--- src/rtl/cpu_pkg.sv ---
// Shared CPU datapath definitions: sequencer states, datapath width, helpers.
package cpu_pkg;

    localparam int WIDTH = 32;

    typedef enum logic [2:0] {
        IDLE,
        LOAD,
        RUN,
        FIX,
        DONE,
        ERR
    } state_e;

    // Two's complement negation with wrap (also used by the multiplier controller).
    function automatic logic [WIDTH-1:0] twos_neg(input logic [WIDTH-1:0] x);
        return ~x + WIDTH'(1);
    endfunction

endpackage

--- src/rtl/div_ctrl.sv ---
// DIV/DIVU sequencer: latches operands as magnitudes, runs the external
// shift-subtract core for ITER cycles, sign-fixes the result and owns HI/LO.
// A zero divisor is trapped before the core is started.
module div_ctrl #(
    parameter int WIDTH = cpu_pkg::WIDTH,
    parameter int ITER  = WIDTH
) (
    input  logic             clk,
    input  logic             reset,
    input  logic             start,
    input  logic             is_signed,
    input  logic [WIDTH-1:0] op_a,
    input  logic [WIDTH-1:0] op_b,
    output logic             busy,
    output logic             done,
    output logic             div_zero_exc,
    output logic [WIDTH-1:0] hi,
    output logic [WIDTH-1:0] lo,
    output logic             div_op,
    output logic [WIDTH-1:0] div_dividend,
    output logic [WIDTH-1:0] div_divisor,
    input  logic [WIDTH-1:0] core_lo,
    input  logic [WIDTH-1:0] core_hi
);
    import cpu_pkg::state_e, cpu_pkg::IDLE, cpu_pkg::LOAD, cpu_pkg::RUN,
           cpu_pkg::FIX, cpu_pkg::DONE, cpu_pkg::ERR, cpu_pkg::twos_neg;

    localparam int PW = cpu_pkg::WIDTH;
    localparam int CW = $clog2(ITER) + 1;

    // WIDTH-bit negation through the shared helper (WIDTH must not exceed PW).
    function automatic logic [WIDTH-1:0] neg_w(input logic [WIDTH-1:0] x);
        return WIDTH'(twos_neg(PW'(x)));
    endfunction

    state_e           state_q, state_d;
    logic [CW-1:0]    cnt_q, cnt_d;
    logic [WIDTH-1:0] dvd_q, dvd_d;
    logic [WIDTH-1:0] dvs_q, dvs_d;
    logic             q_neg_q, q_neg_d;
    logic             r_neg_q, r_neg_d;
    logic [WIDTH-1:0] hi_q, hi_d;
    logic [WIDTH-1:0] lo_q, lo_d;

    // Next-state, operand capture, iteration count, fix-up and status outputs.
    always_comb begin
        state_d      = state_q;
        cnt_d        = cnt_q;
        dvd_d        = dvd_q;
        dvs_d        = dvs_q;
        q_neg_d      = q_neg_q;
        r_neg_d      = r_neg_q;
        hi_d         = hi_q;
        lo_d         = lo_q;
        busy         = 1'b0;
        done         = 1'b0;
        div_zero_exc = 1'b0;
        div_op       = 1'b0;
        unique case (state_q)
            IDLE: begin
                if (start) begin
                    // Magnitudes are captured once here and held until the next start,
                    // so the core sees stable operands for the whole run.
                    dvd_d   = (is_signed && op_a[WIDTH-1]) ? neg_w(op_a) : op_a;
                    dvs_d   = (is_signed && op_b[WIDTH-1]) ? neg_w(op_b) : op_b;
                    q_neg_d = is_signed & (op_a[WIDTH-1] ^ op_b[WIDTH-1]);
                    r_neg_d = is_signed & op_a[WIDTH-1];
                    state_d = (op_b == '0) ? ERR : LOAD;
                end
            end
            LOAD: begin
                busy    = 1'b1;
                cnt_d   = CW'(ITER - 1);
                state_d = RUN;
            end
            RUN: begin
                busy   = 1'b1;
                div_op = 1'b1;
                if (cnt_q == '0) state_d = FIX;
                else             cnt_d   = cnt_q - CW'(1);
            end
            FIX: begin
                busy    = 1'b1;
                lo_d    = q_neg_q ? neg_w(core_lo) : core_lo;
                hi_d    = r_neg_q ? neg_w(core_hi) : core_hi;
                state_d = DONE;
            end
            DONE: begin
                done    = 1'b1;
                state_d = IDLE;
            end
            ERR: begin
                div_zero_exc = 1'b1;
                state_d      = IDLE;
            end
            default: state_d = IDLE;
        endcase
    end

    // State and datapath registers; reset aborts any division in flight.
    always_ff @(posedge clk) begin
        if (!reset) begin
            state_q <= IDLE;
            cnt_q   <= '0;
            dvd_q   <= '0;
            dvs_q   <= '0;
            q_neg_q <= 1'b0;
            r_neg_q <= 1'b0;
            hi_q    <= '0;
            lo_q    <= '0;
        end else begin
            state_q <= state_d;
            cnt_q   <= cnt_d;
            dvd_q   <= dvd_d;
            dvs_q   <= dvs_d;
            q_neg_q <= q_neg_d;
            r_neg_q <= r_neg_d;
            hi_q    <= hi_d;
            lo_q    <= lo_d;
        end
    end

    assign hi           = hi_q;
    assign lo           = lo_q;
    assign div_dividend = dvd_q;
    assign div_divisor  = dvs_q;

endmodule

--- config.mk ---
export PLATFORM = ihp-sg13g2
export DESIGN_NAME = div_ctrl
export DESIGN_NICKNAME = d
export VERILOG_FILES = /design/src/rtl/cpu_pkg.sv /design/src/rtl/div_ctrl.sv
export SDC_FILE = /design/constraint.sdc
export NUM_CORES = 1
export LEC_CHECK = 0
export ABC_AREA = 1
export BUFFER_PORTS_ARGS = -buffer_cell sg13g2_buf_2
export CORE_AREA = 18 18 182 185
export DETAILED_ROUTE_END_ITERATION = 10
export DIE_AREA = 0 0 200 203
export GPL_ROUTABILITY_DRIVEN = 0
export PLACE_DENSITY_LB_ADDON = 0.15
export SKIP_CTS_REPAIR_TIMING = 1
export SLEW_MARGIN = 20
export SYNTH_ARGS = -nofsm -noshare
export SYNTH_HDL_FRONTEND = slang
export SYNTH_SLANG_ARGS = --single-unit
--- constraint.sdc ---
create_clock -name clk -period 4.9 [get_ports clk]
set_input_delay 0 -clock clk [delete_from_list [all_inputs] [get_ports clk]]
set_output_delay 0 -clock clk [all_outputs]
set_load 0.1 [all_outputs]
==> results.tsv, run 1 <==
stage	metric	value	unit
synthesis	ys_ff_latch	139	
min_path	hold_class	in2reg	
grt	track_usage	0.107	
min_path	hp-start	start	
final_layout	antenna_cells	0	
final_layout	layout-drive-gt1-share	0.203	
floorplan	fp.dieArea	40600	sq um
sta	fanout_violations	1	
synthesis	avgSynthCellArea	14.7	sq um
final_layout	final_common_cell	buf_2	
floorplan	core_area	26600	sq um
routing	firstDrtPassIters	5	
flow_run	max-cap-violations	0	
final_layout	layout_common_cells	263 x buf_2, 172 x dlygate4sd3_1, 165 x a21oi_1	
floorplan	fp-row-count	43	
critical_path	crit_fanout	6	
routing	first_iter_violations	761	
run_status	violations	max-fanout violations	
synthesis	synth_cells	980	
sta	max_clock_freq	0.325	GHz
cts	clkSlewWorstSetupHoldPaths	0.03	ns
critical_path	r2r_end	div_dividend[1]	
synthesis	netlist_area	14500	sq um
final_layout	final_nets	1754	
sta	rsz0062_at_grt	false	
grt	grt_overflow_total	0	
critical_path	arrival	3.32	ns
power	vdd_drop_max	2.28	mV
grt	grt_pass1_wl	50600	um
grt	grt_pass1_vias	7772	
critical_path	crit_end	state_q[2]	
critical_path	setup.worst_path.start	op_b[1]	
critical_path	crit_path_max_incr_delay	0.38	ns
placed_design	place_hpwl	27200	um
routing	vias_per_cell	5.81	
cts	cts_tree	built	
run_status	run_status	complete, but fails checks	
cts	worstSkewPairLatency	0.38	ns
cts	h-tree-depth	5	
critical_path	start_kind	primary input	
sta	post-route-period-util	0.628	
cts	cts_buffers	49	
floorplan	num_io_pins	264	
synthesis	yosys_most_used_dff	dfrbpq_1	
critical_path	worstPathRequired	5.15	ns
routing	wl_per_cell	27.1	um
routing	vias	9473	
cts	clock-root-buffer	buf_8	
synthesis	ys_top_cells_by_area	dfrbpq_1 47%, a21oi_1 10%, o21ai_1 9.6%	
power	power_density	186	nW/um^2
critical_path	crit_path_frequent_cell	nor3_2	
synthesis	yosys_warnings	1	
floorplan	die_x	200	um
routing	routed_wl	44200	um
critical_path	end_kind	flip-flop	
critical_path	critPathSlowestCell	dlygate4sd3_1	
floorplan	start_util	0.543	
sta	tns	0	ns
critical_path	r2r_start	state_q[0]	
synthesis	yosysTopAreaCell	dfrbpq_1	
cts	cts_buffer_depth	3	
synthesis	synth_top_area_frac	0.471	
routing	antenna_left	0	
final_layout	post-route-util	0.839	
routing	drc	0	
floorplan	taps	0	
synthesis	ys_seq_area_frac	0.471	
sta	clock_skew	0.0139	ns
grt	grt_max_degree	17	
final_layout	final_cell_area	22300	sq um
sta	period_needed	3.08	ns
synthesis	synthDistinctLibCells	30	
placed_design	port_buffers	263	
critical_path	cp_cell_sequence	dlygate4sd3_1 > buf_2 > nor2_1 > nand4_1 > nor3_2 > nand4_1 > nor3_2 > nand3_1 > nor3_2 > nand3_1 > nor3_2 > nand3_1 > nand2b_1 > dlygate4sd3_1 > a21oi_1 > dlygate4sd3_1	
sta	finalHoldViolations	0	
sta	relSlewSlack	0.854	
cts	clock_sinks	139	
critical_path	critPathKind	in2reg	
final_layout	synthToLayoutAreaGrowth	54.4	%
sta	tightest_slew	0.365	ns
critical_path	r2r_cells	11	
sta	maxSlewViolCount	0	
floorplan	fp.dieH	203	um
placed_design	place_area	17900	sq um
power	p_leak	0.493	uW
grt	grt_antenna_before_repair	0	
sta	finalSetupViolations	0	
critical_path	r2r_slack	2.56	ns
## critical path: cells and delay by family
family / cells / cell delay [ns]
simple gates: 11 / 2.05
buf+inv: 4 / 1.20
compound gates: 1 / 0.07
## stage by stage
step                setup WS (ns)  power [uW]  instances  hold slack (ns)
floorplan                    2.97        2390       1118           0.0859
global placement             2.90        2600       1399            0.195
detailed placement           2.82        2610       1399            0.187
CTS                          2.93        3990       1459           -0.196
global route                 1.70        4290       1631            0.101
finish                       1.82        4160       1631           0.0990
## Yosys cell counts (11+ instances only)
library cell and count:
nand2_1 79, nand2b_1 11, nor2b_1 11, nor2_1 83
buf_1 53, nor3_1 15, xnor2_1 72, o21ai_1 153
dfrbpq_1 139, inv_1 93, xor2_1 36, nand3_1 26
a21oi_1 165
## power breakdown
| group | switching, uW | internal (uW) | total (uW) |
|---|---|---|---|
| Clock | 420 | 974 | 1390 |
| Sequential | 54.3 | 1700 | 1750 |
| Combinational | 690 | 324 | 1010 |
## per-layer routing
layer | up-vias | GRT usage | wire length, um
Metal1 | 4520 | - | -
Metal2 | 4415 | 0.257 | 22400
Metal3 | 529 | 0.177 | 18200
Metal4 | 9 | 0.00202 | 3550
Metal5 | - | 0 | 31
## registers in the layout, indices dropped and copies added (netlist names)
| name | flops |
|---|---|
| r_neg_q | 1 |
| cnt_q | 6 |
| div_dividend | 32 |
| q_neg_q | 1 |
| hi | 32 |
| div_divisor | 32 |
| state_q | 3 |
| lo | 32 |
## cell type report
class	instances	area, sq um
timing repair buffer	509	5730
clock inverter	11	59.9
tie	139	1010
multi-input combinational	690	6690
clock buffer	49	1500
fill	862	4290
sequential	139	6810
inverter	94	513
## cells by family (layout without fill, tap and decap cells)
family,after synthesis,after routing,share of synthesized area
compound gates,324,324,0.205
simple gates,258,258,0.149
buf+inv,150,663,0.0654
flops,139,139,0.471
xor+xnor,108,108,0.108
other cells,1,139,0.000502
## how the worst min path moves through the flow
stage	endpoint	cells after the start
final	state_q[0]	5
after global routing	state_q[0]	5
after CTS	q_neg_q	2
after detailed placement	q_neg_q	2
after global placement	q_neg_q	2
after floorplan	q_neg_q	1
Power figures use the tool's default switching activity.
==> run 2, diff against run 1 <==
CORE_AREA = 18 18 185 188   (was 18 18 182 185)
DIE_AREA = 0 0 203 206   (was 0 0 200 203)
clock period = 3.2 ns   (was 4.9 ns; I/O delays follow)
==> run 2 against run 1 <==
  * The run still ends with max-fanout violations unresolved
  * Hold slack got worse by 0.085 ns
  * Final area shrank 0.59%
  * Total power is 52% higher
  * Die area increased by 3.0%
  * Sequential power increased by 53%
  * Final cell count down 0.43%
  * Clock power up 55%
  * Register-to-register slack lost 1.4 ns
  * Non-clock buffer count is 7 lower
==> results.tsv, run 2 (synthesis gave the netlist of run 1 again) <==
stage	metric	value	unit	change
sta	finalSetupViolations	0		unchanged
routing	routed_wl	41300	um	-6.7%
sta	max_clock_freq	0.346	GHz	
floorplan	core_area	27700	sq um	+4.1%
critical_path	r2r_end	q_neg_q		
critical_path	start_kind	primary input		
cts	clkSlewWorstSetupHoldPaths	0.03	ns	about the same
critical_path	end_kind	flip-flop		
routing	first_iter_violations	634		-17%
floorplan	taps	0		unchanged
power	p_switching	1770	uW	+52%
power	power_density	286	nW/um^2	+53%
final_layout	layout-drive-gt1-share	0.204		+0.000875
sta	fanout_violations	1		unchanged
sta	tightest_slew	0.359	ns	-0.00603 ns
min_path	hold_end	div_divisor[22]		
routing	wl_per_cell	25.4	um	-6.3%
routing	firstDrtPassIters	5		unchanged
power	p_int	4570	uW	+52%
sta	maxSlewViolCount	0		unchanged
floorplan	num_io_pins	264		unchanged
critical_path	setup.worst_path.start	op_b[1]		
cts	clock-root-buffer	buf_8		
min_path	hold_class	in2reg		
power	vdd_drop_max	4.32	mV	+89%
power	combPwrFrac	0.239		-0.005
routing	vias	8903		-6.0%
grt	grt_pass1_wl	52000	um	+2.7%
critical_path	crit_path_frequent_cell	nor3_2		
floorplan	die_x	203	um	+1.5%
sta	relSlewSlack	0.857		+0.00240
floorplan	fp.dieArea	41800	sq um	+3.0%
grt	grt_max_degree	17		unchanged
routing	drc	0		unchanged
cts	worstSkewPairLatency	0.37	ns	about the same
critical_path	crit_fanout	6		unchanged
sta	clock_skew	0.00771	ns	-0.00620 ns
critical_path	critPathSlowestCell	dlygate4sd3_1		
final_layout	layout_common_cells	263 x buf_2, 165 x a21oi_1, 163 x dlygate4sd3_1		
floorplan	fp.dieH	206	um	+1.5%
critical_path	r2r_slack	1.20	ns	-1.36 ns
critical_path	r2r_cells	8		-3
grt	track_usage	0.107		+0.000161
routing	vias_per_cell	5.48		-5.6%
final_layout	synthToLayoutAreaGrowth	53.5	%	
run_status	violations	max-fanout violations		
grt	grt_overflow_total	0		unchanged
min_path	hp-start	start		
sta	post-route-period-util	0.904		
grt	grt_antenna_before_repair	0		unchanged
critical_path	cp_cell_sequence	dlygate4sd3_1 > buf_2 > nor2_1 > nand4_1 > nor3_2 > nand4_1 > nor3_2 > nand3_1 > nor3_2 > nand3_1 > nor3_2 > nand3_1 > nand2b_1 > dlygate4sd3_1 > a21oi_1 > dlygate4sd3_1		
floorplan	start_util	0.522		-0.0215
cts	cts_buffers	49		unchanged
power	p_seq_frac	0.422		about the same
final_layout	post-route-util	0.801		-0.0380
critical_path	r2r_start	state_q[0]		
critical_path	arrival	3.14	ns	-0.18 ns
floorplan	fp-row-count	44		+2.3%
cts	cts_tree	built		
final_layout	final_common_cell	buf_2		
routing	antenna_left	0		unchanged
final_layout	final_nets	1747		-0.40%
final_layout	antenna_cells	0		unchanged
cts	clock_sinks	139		unchanged
power	swShare	0.280		about the same
power	p_total	6340	uW	+52%
final_layout	nFillCells	1048		+22%
cts	cts_buffer_depth	3		unchanged
sta	tns	0	ns	unchanged
power	p_leak	0.551	uW	+12%
critical_path	worstPathRequired	3.45	ns	-1.70 ns
critical_path	critPathKind	in2reg		
sta	rsz0062_at_grt	false		
cts	h-tree-depth	5		unchanged
flow_run	max-cap-violations	0		unchanged
placed_design	port_buffers	263		unchanged
run_status	run_status	complete, but fails checks		
critical_path	crit_path_max_incr_delay	0.38	ns	about the same
power	power.share.clock	0.339		+0.004
sta	period_needed	2.89	ns	
sta	finalHoldViolations	0		unchanged
min_path	min_path_cells	4		-1
placed_design	place_hpwl	27200	um	-0.13%
grt	grt_pass1_vias	7928		+2.0%
-- run 2: worst max-delay path by stage --
stage	to	slack, ns	cells after the start
after global routing	state_q[2]	0.13	16
after global placement	state_q[2]	1.20	13
final	state_q[2]	0.31	16
after CTS	div_dividend[1]	1.45	9
after detailed placement	div_divisor[31]	1.12	14
after floorplan	cnt_q[1]	1.27	7
-- run 2: cell type report --
class,instances,area [sq um],share of cell area
sequential,139,6810,0.307
inverter,94,513,0.0231
tie,139,1010,0.0455
clock buffer,49,1500,0.0678
timing repair buffer,502,5600,0.252
multi-input combinational,690,6690,0.302
clock inverter,11,59.9,0.00270
-- run 2: power groups by stage --
stage | Combinational, uW | Clock [uW] | Sequential (uW)
floorplan | 444 | 0 | 3210
global placement | 1290 | 0 | 2690
detailed placement | 1300 | 0 | 2690
CTS | 1310 | 2140 | 2680
global route | 1600 | 2240 | 2690
finish | 1520 | 2150 | 2680
-- run 2: worst max-delay path, delay by kind of cell --
family | cells | cell delay [ns]
and+or+nand+nor | 11 | 1.85
buffers and inverters | 4 | 1.21
AOI/OAI and AO/OA | 1 | 0.06
-- run 2: through the flow --
step / area, sq um / hold WS [ns] / std cells / worst slack (ns)
after detailed placement: 18000 / 0.182 / 1401 / 1.12
final: 22200 / 0.0138 / 1624 / 0.307
after floorplan: 15500 / 0.0859 / 1118 / 1.27
after global routing: 22200 / 0.0150 / 1624 / 0.130
after global placement: 18000 / 0.182 / 1401 / 1.20
after CTS: 19500 / -0.202 / 1461 / 1.45
-- run 2: per-layer routing --
layer / wire length, um / GRT usage / vias to the layer above
Metal1: - / - / 4501
Metal2: 21900 / 0.256 / 4082
Metal3: 17400 / 0.181 / 320
Metal4: 1990 / 0.000756 / 0
Metal5: 0 / 0 / -
==> run 3, diff against run 2 <==
CORE_AREA = 18 18 217 161   (was 18 18 185 188)
DIE_AREA = 0 0 235 179   (was 0 0 203 206)
PLACE_DENSITY = 0.84   (was default)
PLACE_DENSITY_LB_ADDON = default   (was 0.15)
==> run 3 against run 2 <==
  * The flow still finishes with violations (max-fanout violations)
  * Routed wire length up 9.0%
  * Hold slack better by 0.13 ns
  * Count of clock-buffer cells in the layout unchanged
  * Maximum frequency down 5.2%
  * Highest routed layer unchanged
==> results.tsv, run 3 (synthesis gave the netlist of run 1 again) <==
stage	metric	value	unit	change
routing	antenna_left	0		unchanged
sta	fanout_violations	1		unchanged
power	vdd_drop_max	5.18	mV	+20%
sta	maxSlewViolCount	0		unchanged
critical_path	critPathKind	in2reg		
routing	firstDrtPassIters	5		unchanged
sta	tns	0	ns	unchanged
grt	grt_max_degree	17		unchanged
routing	drc	0		unchanged
sta	finalSetupViolations	0		unchanged
placed_design	place_hpwl	29000	um	+6.6%
final_layout	synthToLayoutAreaGrowth	53.3	%	
final_layout	layout-drive-gt1-share	0.204		about the same
sta	finalHoldViolations	0		unchanged
placed_design	port_buffers	263		unchanged
floorplan	taps	0		unchanged
cts	clkSlewWorstSetupHoldPaths	0.03	ns	about the same
final_layout	layout_common_cells	263 x buf_2, 165 x a21oi_1, 161 x dlygate4sd3_1		
sta	relSlewSlack	0.819		-0.0380
sta	post-route-period-util	0.953		+0.0491
critical_path	start_kind	primary input		
routing	routed_wl	45000	um	+9.0%
floorplan	fp.dieH	179	um	-13%
critical_path	worstPathRequired	3.44	ns	about the same
cts	cts_buffers	49		unchanged
grt	track_usage	0.109		+0.00178
floorplan	core_area	27800	sq um	+0.33%
flow_run	max-cap-violations	0		unchanged
cts	clock_sinks	139		unchanged
sta	clock_skew	0.0150	ns	+0.00727 ns
sta	max_clock_freq	0.328	GHz	-5.2%
power	power_density	288	nW/um^2	+0.80%
min_path	hp-start	start		
placed_design	place_area	18000	sq um	about the same
placed_design	preCtsSetupSlack	1.07	ns	-0.0438 ns
sta	fin_ws	0.150	ns	-0.157 ns
min_path	hold_class	in2reg		
grt	grt_overflow_total	0		unchanged
cts	h-tree-depth	5		unchanged
grt	grt_pass1_wl	53400	um	+2.7%
floorplan	die_x	235	um	+16%
run_status	run_status	complete, but fails checks		
final_layout	final_common_cell	buf_2		
floorplan	fp-row-count	37		-16%
sta	whs	0.145	ns	+0.131 ns
cts	worstSkewPairLatency	0.37	ns	about the same
critical_path	crit_fanout	6		unchanged
routing	wl_per_cell	27.7	um	+9.1%
final_layout	final_nets	1746		-0.057%
critical_path	end_kind	flip-flop		
cts	clock-root-buffer	buf_8		
sta	tightest_slew	0.454	ns	+0.0953 ns
cts	cts_tree	built		
cts	cts_buffer_depth	3		unchanged
run_status	violations	max-fanout violations		
floorplan	num_io_pins	264		unchanged
routing	first_iter_violations	806		+27%
grt	grt_antenna_before_repair	0		unchanged
critical_path	r2r_start	state_q[0]		
final_layout	antenna_cells	0		unchanged
power	p_leak	0.557	uW	+1.0%
floorplan	start_util	0.520		-0.00170
routing	vias	9457		+6.2%
sta	period_needed	3.05	ns	+0.157 ns
floorplan	fp.dieArea	42100	sq um	+0.59%
final_layout	final_cell_area	22200	sq um	-0.11%
grt	grt_pass1_vias	7866		-0.78%
critical_path	arrival	3.29	ns	+0.15 ns
routing	vias_per_cell	5.83		+6.3%
critical_path	setup.worst_path.start	op_b[0]		
-- run 3: critical path, stage by stage --
cell	delay (ns)
dlygate4sd3_1	0.38
buf_2	0.10
nor2_1	0.16
nand4_1	0.27
nor3_2	0.15
nand4_1	0.21
nor3_2	0.15
nand3_1	0.25
nor3_2	0.17
nand3_1	0.18
nor3_2	0.16
nand3_1	0.13
nand2b_1	0.12
dlygate4sd3_1	0.40
a21oi_1	0.09
dlygate4sd3_1	0.39
-- run 3: power by group --
group,internal [uW],switching (uW)
Sequential,2600,79.6
Combinational,478,1070
Clock,1490,667
Total,4570,1820
-- run 3: layer usage --
metal	global-route usage	wire length, um	up-vias	share of wire
Metal5	0	0	-	0
Metal4	0.000847	3680	0	0.082
Metal3	0.167	17100	527	0.38
Metal2	0.282	24200	4428	0.54
Metal1	-	-	4502	-
-- run 3: final timing paths --
check                endpoint  slack, ns  cells after the start
min reg2reg          cnt_q[5]       0.28                      2
min          div_dividend[29]       0.15                      5
max                state_q[2]       0.15                     16
max reg2reg  div_dividend[19]       1.42                      9
-- run 3: through the flow --
step / total power (uW) / utilization / cells
2_1_floorplan: 3660 / - / 1118
3_3_place_gp: 3970 / 0.646 / 1402
3_5_place_dp: 4000 / 0.646 / 1402
4_1_cts: 6140 / 0.703 / 1462
5_1_grt: 6570 / 0.797 / 1623
6_report: 6390 / 0.797 / 1623
-- run 3: layout make-up --
cell class / instances / area [sq um]
repair buffers: 501 / 5570
inverters: 94 / 513
fillers: 1051 / 5630
tie cells: 139 / 1010
multi-input cells: 690 / 6690
clock buffers: 49 / 1500
clock inverters: 11 / 59.9
flip-flops and latches: 139 / 6810
